==> config.mk <==
export PLATFORM = ihp-sg13g2
export DESIGN_NAME = inport_fifo
export DESIGN_NICKNAME = d
export VERILOG_FILES = /design/src/rtl/inport_fifo.sv
export SDC_FILE = /design/constraint.sdc
export NUM_CORES = 1
export LEC_CHECK = 0
export ABC_AREA = 0
export BUFFER_PORTS_ARGS = -buffer_cell sg13g2_buf_2
export CAP_MARGIN = 30
export CORE_MARGIN = 20
export CORE_UTILIZATION = 60
export DETAILED_ROUTE_END_ITERATION = 8
export PLACE_DENSITY_LB_ADDON = 0.05
export REMOVE_ABC_BUFFERS = 1
export SLEW_MARGIN = 40
export SYNTH_ARGS = -nofsm -noshare
export SYNTH_HDL_FRONTEND = slang
export SYNTH_SLANG_ARGS = --single-unit
==> constraint.sdc <==
create_clock -name Clock -period 1.4 [get_ports Clock]
set_input_delay 0.21 -clock Clock [delete_from_list [all_inputs] [get_ports Clock]]
set_output_delay 0.21 -clock Clock [all_outputs]
set_load 0.01 [all_outputs]
==> src/rtl/inport_fifo.sv <==
// Input-port buffer feeding the datapath inportInput.
// The device pushes through a valid/ready handshake. Each rising edge of
// INPORTout advances the head word. Sticky ovf/unf flags are kept for polling.
module inport_fifo #(
  parameter int WIDTH = 32,
  parameter int DEPTH = 8,
  parameter int AW    = $clog2(DEPTH)
) (
  input  logic             Clock,
  input  logic             Reset,
  input  logic [WIDTH-1:0] dev_data,
  input  logic             dev_valid,
  output logic             dev_ready,
  input  logic             INPORTout,
  output logic [WIDTH-1:0] inport_data,
  output logic             inport_valid,
  output logic [AW:0]      count,
  output logic             ovf,
  output logic             unf,
  input  logic             clr_flags
);

  localparam logic [AW:0] FullCnt = (AW+1)'(DEPTH);

  logic [WIDTH-1:0] mem [DEPTH];
  logic [AW-1:0]    wp;
  logic [AW-1:0]    rp;
  logic [AW:0]      cntQ;
  logic             inpQ;
  logic             ovfQ;
  logic             unfQ;

  logic full;
  logic empty;
  logic push;
  logic popReq;
  logic pop;

  // Handshake and pop decode from registered state only
  always_comb begin
    full   = (cntQ == FullCnt);
    empty  = (cntQ == '0);
    push   = dev_valid && !full;
    popReq = INPORTout && !inpQ;
    pop    = popReq && !empty;
  end

  // Storage write; contents are not reset because they are invisible while empty
  always_ff @(posedge Clock) begin
    if (push && Reset) mem[wp] <= dev_data;
  end

  // Pointers, occupancy, strobe edge detect and sticky flags
  always_ff @(posedge Clock or negedge Reset) begin
    if (!Reset) begin
      wp   <= '0;
      rp   <= '0;
      cntQ <= '0;
      inpQ <= 1'b0;
      ovfQ <= 1'b0;
      unfQ <= 1'b0;
    end else begin
      inpQ <= INPORTout;
      if (push) wp <= wp + AW'(1);
      if (pop)  rp <= rp + AW'(1);
      if (push && !pop)      cntQ <= cntQ + (AW+1)'(1);
      else if (pop && !push) cntQ <= cntQ - (AW+1)'(1);
      // Clearing wins over a same-cycle set so software never misses the clear
      if (clr_flags) begin
        ovfQ <= 1'b0;
        unfQ <= 1'b0;
      end else begin
        if (dev_valid && full) ovfQ <= 1'b1;
        if (popReq && empty)   unfQ <= 1'b1;
      end
    end
  end

  // Output drive; the head reads as zero when nothing is buffered
  always_comb begin
    dev_ready    = !full;
    inport_valid = !empty;
    inport_data  = empty ? '0 : mem[rp];
    count        = cntQ;
    ovf          = ovfQ;
    unf          = unfQ;
  end

endmodule

==> flow_summary.toml <==
[sta]
rsz0062_at_grt = "true"
relSlewSlack_pct = 88.53
clock_skew_ns = 0.009181
worst_pin_slew_ns = 0.2877
max_clock_freq_mhz = 684.7
setup_ws_ns = -0.06044
whs_ns = 0.1471
fanout_violations = 0
timing.final.max_slew_violations = 0
timing.final.crit_share_pct = 104.3
min_period_ns = 1.460
final-setup-viol-count = 20
hold_violations = 0

[yosys]
synth-seq-cells = 269
synth_cells = 1064
yosys_warnings = 1
syn_area_per_cell_um2 = 22.14
yosys.area.top_type = "dfrbpq_1"
synth_ff_type = "dfrbpq_1"
synth_area_leaders = "dfrbpq_1 (56%), mux2_1 (20%), o21ai_1 (5.0%)"
yosysTopAreaCellShare_pct = 55.95
synth_area_um2 = 23550
synth_cell_types = 33
yosysSeqAreaShare_pct = 55.95

[die]
coreArea_um2 = 38120
row_count = 51
die_w_um = 238.1
nWellTaps = 0
io_pins = 77
initial_utilization_pct = 61.78
die_h_um = 238.1
fp.dieArea_um2 = 56710

[status]
status = "complete, but fails checks"
violations = "setup timing"

[detailed_routing]
vias_per_cell = 5.797
drt-wirelength-per-cell_um = 28.01
num_vias = 8545
routed_wl_um = 41290
drt-initial-drc-count = 485
drtAntennaViolNets = 0
dr.pass1.iters = 4
drc_errors = 0

[placed_design]
portBuffers = 76
dp.cells = 1413
dp.final_hpwl_um = 29500
place_congestion = 0.5009

[setup_path]
crit_path_max_incr_delay_ns = 0.19
path_cells = "buf_8 -> buf_16 -> buf_16 -> buf_16 -> buf_1 -> nand2b_1 -> o21ai_1 -> a22oi_1 -> and3_1 -> buf_2"
required_ns = 1.19
cpMostUsedCell = "buf_16"
slowest_stage = "dfrbpq_2"
arrival_ns = 1.25
end_kind = "output pin"
regToRegSetupSlack_ns = 0.08
critical_path_class = "register to output pin"
crit_path_max_fanout = 8
startpoint_type = "register"

[clock_tree]
cts_tree = "done"
cts-buffers-inserted = 43
clockRootBuffer = "buf_8"
h-tree-depth = 3
clock_sinks = 269
path_clk_slew_ns = 0.03
clk_latency_ns = 0.30
clockBufferDepth = 3

[global_routing]
grt_max_degree = 9
grt_util_all_layers_pct = 9.438
grt_pass1_wl_um = 63250
antenna_found_initial = 0
grt_pass1_vias = 9111
globalRouteOverflowTotal = 0

[cells_and_area]
layoutNonFillerInstCount = 1474
multiInputGateArea_um2 = 8767
nFillCells = 1442
diodes = 0
final_util_pct = 75.99
area_delta_synth_final_pct = 22.99
drive_above_1_share_pct = 16.28
regArea_um2 = 13190
nets = 1506

[worst_hold_path]
hold_class = "primary input to register"

[power_and_ir_drop]
power.leakage_uw = 0.8366
ir_drop_uv = 24800
p_per_area_nw_per_um2 = 1200

[run]
drv_cap = 0
[sequential cells by signal (all words and copies together) (netlist names)]
| name | flops |
|---|---|
| unf | 1 |
| wp | 3 |
| ovf | 1 |
| inpQ | 1 |
| rp | 3 |
| count | 4 |
| mem | 256 |
[layout make-up]
class | instances | share of cell area (%)
Sequential cell | 269 | 45.51
Multi-Input combinational cell | 670 | 30.26
Timing Repair Buffer | 223 | 10.62
Clock buffer | 50 | 7.077
Tie cell | 256 | 6.413
Inverter | 6 | 0.1190
[power by group]
group	internal [µW]	total (µW)	switching [µW]
logic	6410	11000	4610
clock network	4660	6910	2250
registers	15500	16800	1330
total	26600	34800	8200
[synth_stat cells, drive strengths merged (4+ instances only)]
cell type,instances
a21oi,6
a22oi,64
and2,4
and3,35
buf,118
dfrbpq,269
inv,6
mux2,257
nand2,5
nand2b,130
nand3,4
nand4,4
nor2,6
nor2b,4
nor3,4
o21ai,131
xnor2,6
[stage by stage]
stage / total power, µW / setup TNS, ns / cell area, µm² / setup slack, ns
6_report: 34770 / -0.4646 / 28970 / -0.06044
5_1_grt: 36330 / -3.475 / 28970 / -0.1546
4_1_cts: 34410 / -1.328 / 28670 / -0.09624
3_5_place_dp: 26300 / 0 / 25830 / 0.1046
3_3_place_gp: 26060 / 0 / 25820 / 0.09627
2_1_floorplan: 22250 / -195.07 / 23810 / -1.989
[routing by layer]
layer   up-vias  wire (µm)  part of all wire (%)  GRT usage (%)
Metal2     3908      21800                    53          22.56
Metal3      116      18830                    46          15.87
Metal1     4521          -                     -              -
Metal4        0        649                   1.6              0
Metal5        -          0                     0              0
[worst paths after layout]
check                                     start                   end  cells after the start
setup reg to reg           count[0]$_DFFE_PN0P_   mem[6][1]$_DFFE_PP_                      6
hold / removal                        dev_valid       ovf$_DFFE_PN0P_                      3
hold reg to reg                 unf$_DFFE_PN0P_       unf$_DFFE_PN0P_                      2
min in group asynchronous                 Reset  count[1]$_DFFE_PN0P_                      2
setup / recovery              rp[1]$_DFFE_PN0P_       inport_data[30]                     10
max in group asynchronous                 Reset     rp[1]$_DFFE_PN0P_                      3
[logic make-up (layout without fill, tap and decap cells)]
group,Yosys count,in the layout,synth area share [%]
multiplexers,257,257,19.80
flip-flops,269,269,55.95
AND/OR/NAND/NOR,203,203,8.490
buffers and inverters,124,279,6.903
XOR/XNOR,7,7,0.4314
other,1,256,0.03082
AO/OA/AOI/OAI,203,203,8.395
[timing repair]
action | 4_1_cts | 5_1_grt
hold buffers | 1 | 1
endpoints found under the setup margin | 33 | 32
pin swaps | 30 | 33
endpoints found under the hold margin | 1 | 2
setup buffers | 9 | 3
gates resized for setup | 104 | 26
[layout by cell type, fill, tap and decap left out, types with 2 or more instances in the layout]
cell and instances:
buf_2 103, nor3_1 2, a22oi_1 64, nor2b_1 2
buf_16 57, xnor2_1 6, dfrbpq_1 265, nand4_1 4
and2_1 2, dlygate4sd3_1 2, buf_4 27, inv_1 5
o21ai_1 131, a21oi_1 4, and3_1 34, nand3_1 4
buf_8 35, a221oi_1 2, nor2b_2 2, buf_1 49
nor2_1 5, dfrbpq_2 4, nor3_2 2, tiehi 256
mux2_1 257, nand2b_1 130, a21oi_2 2, and2_2 2
nand2_2 2, nand2_1 3, nand3b_1 3
[worst max-delay path, delay by kind of cell (launching register included)]
kind,cells,cell delay [ns]
AND/OR/NAND/NOR,2,0.16
buffers and inverters,6,0.47
flip-flops,1,0.19
AO/OA/AOI/OAI,2,0.13
No activity file was read; power rests on OpenSTA's default activity.
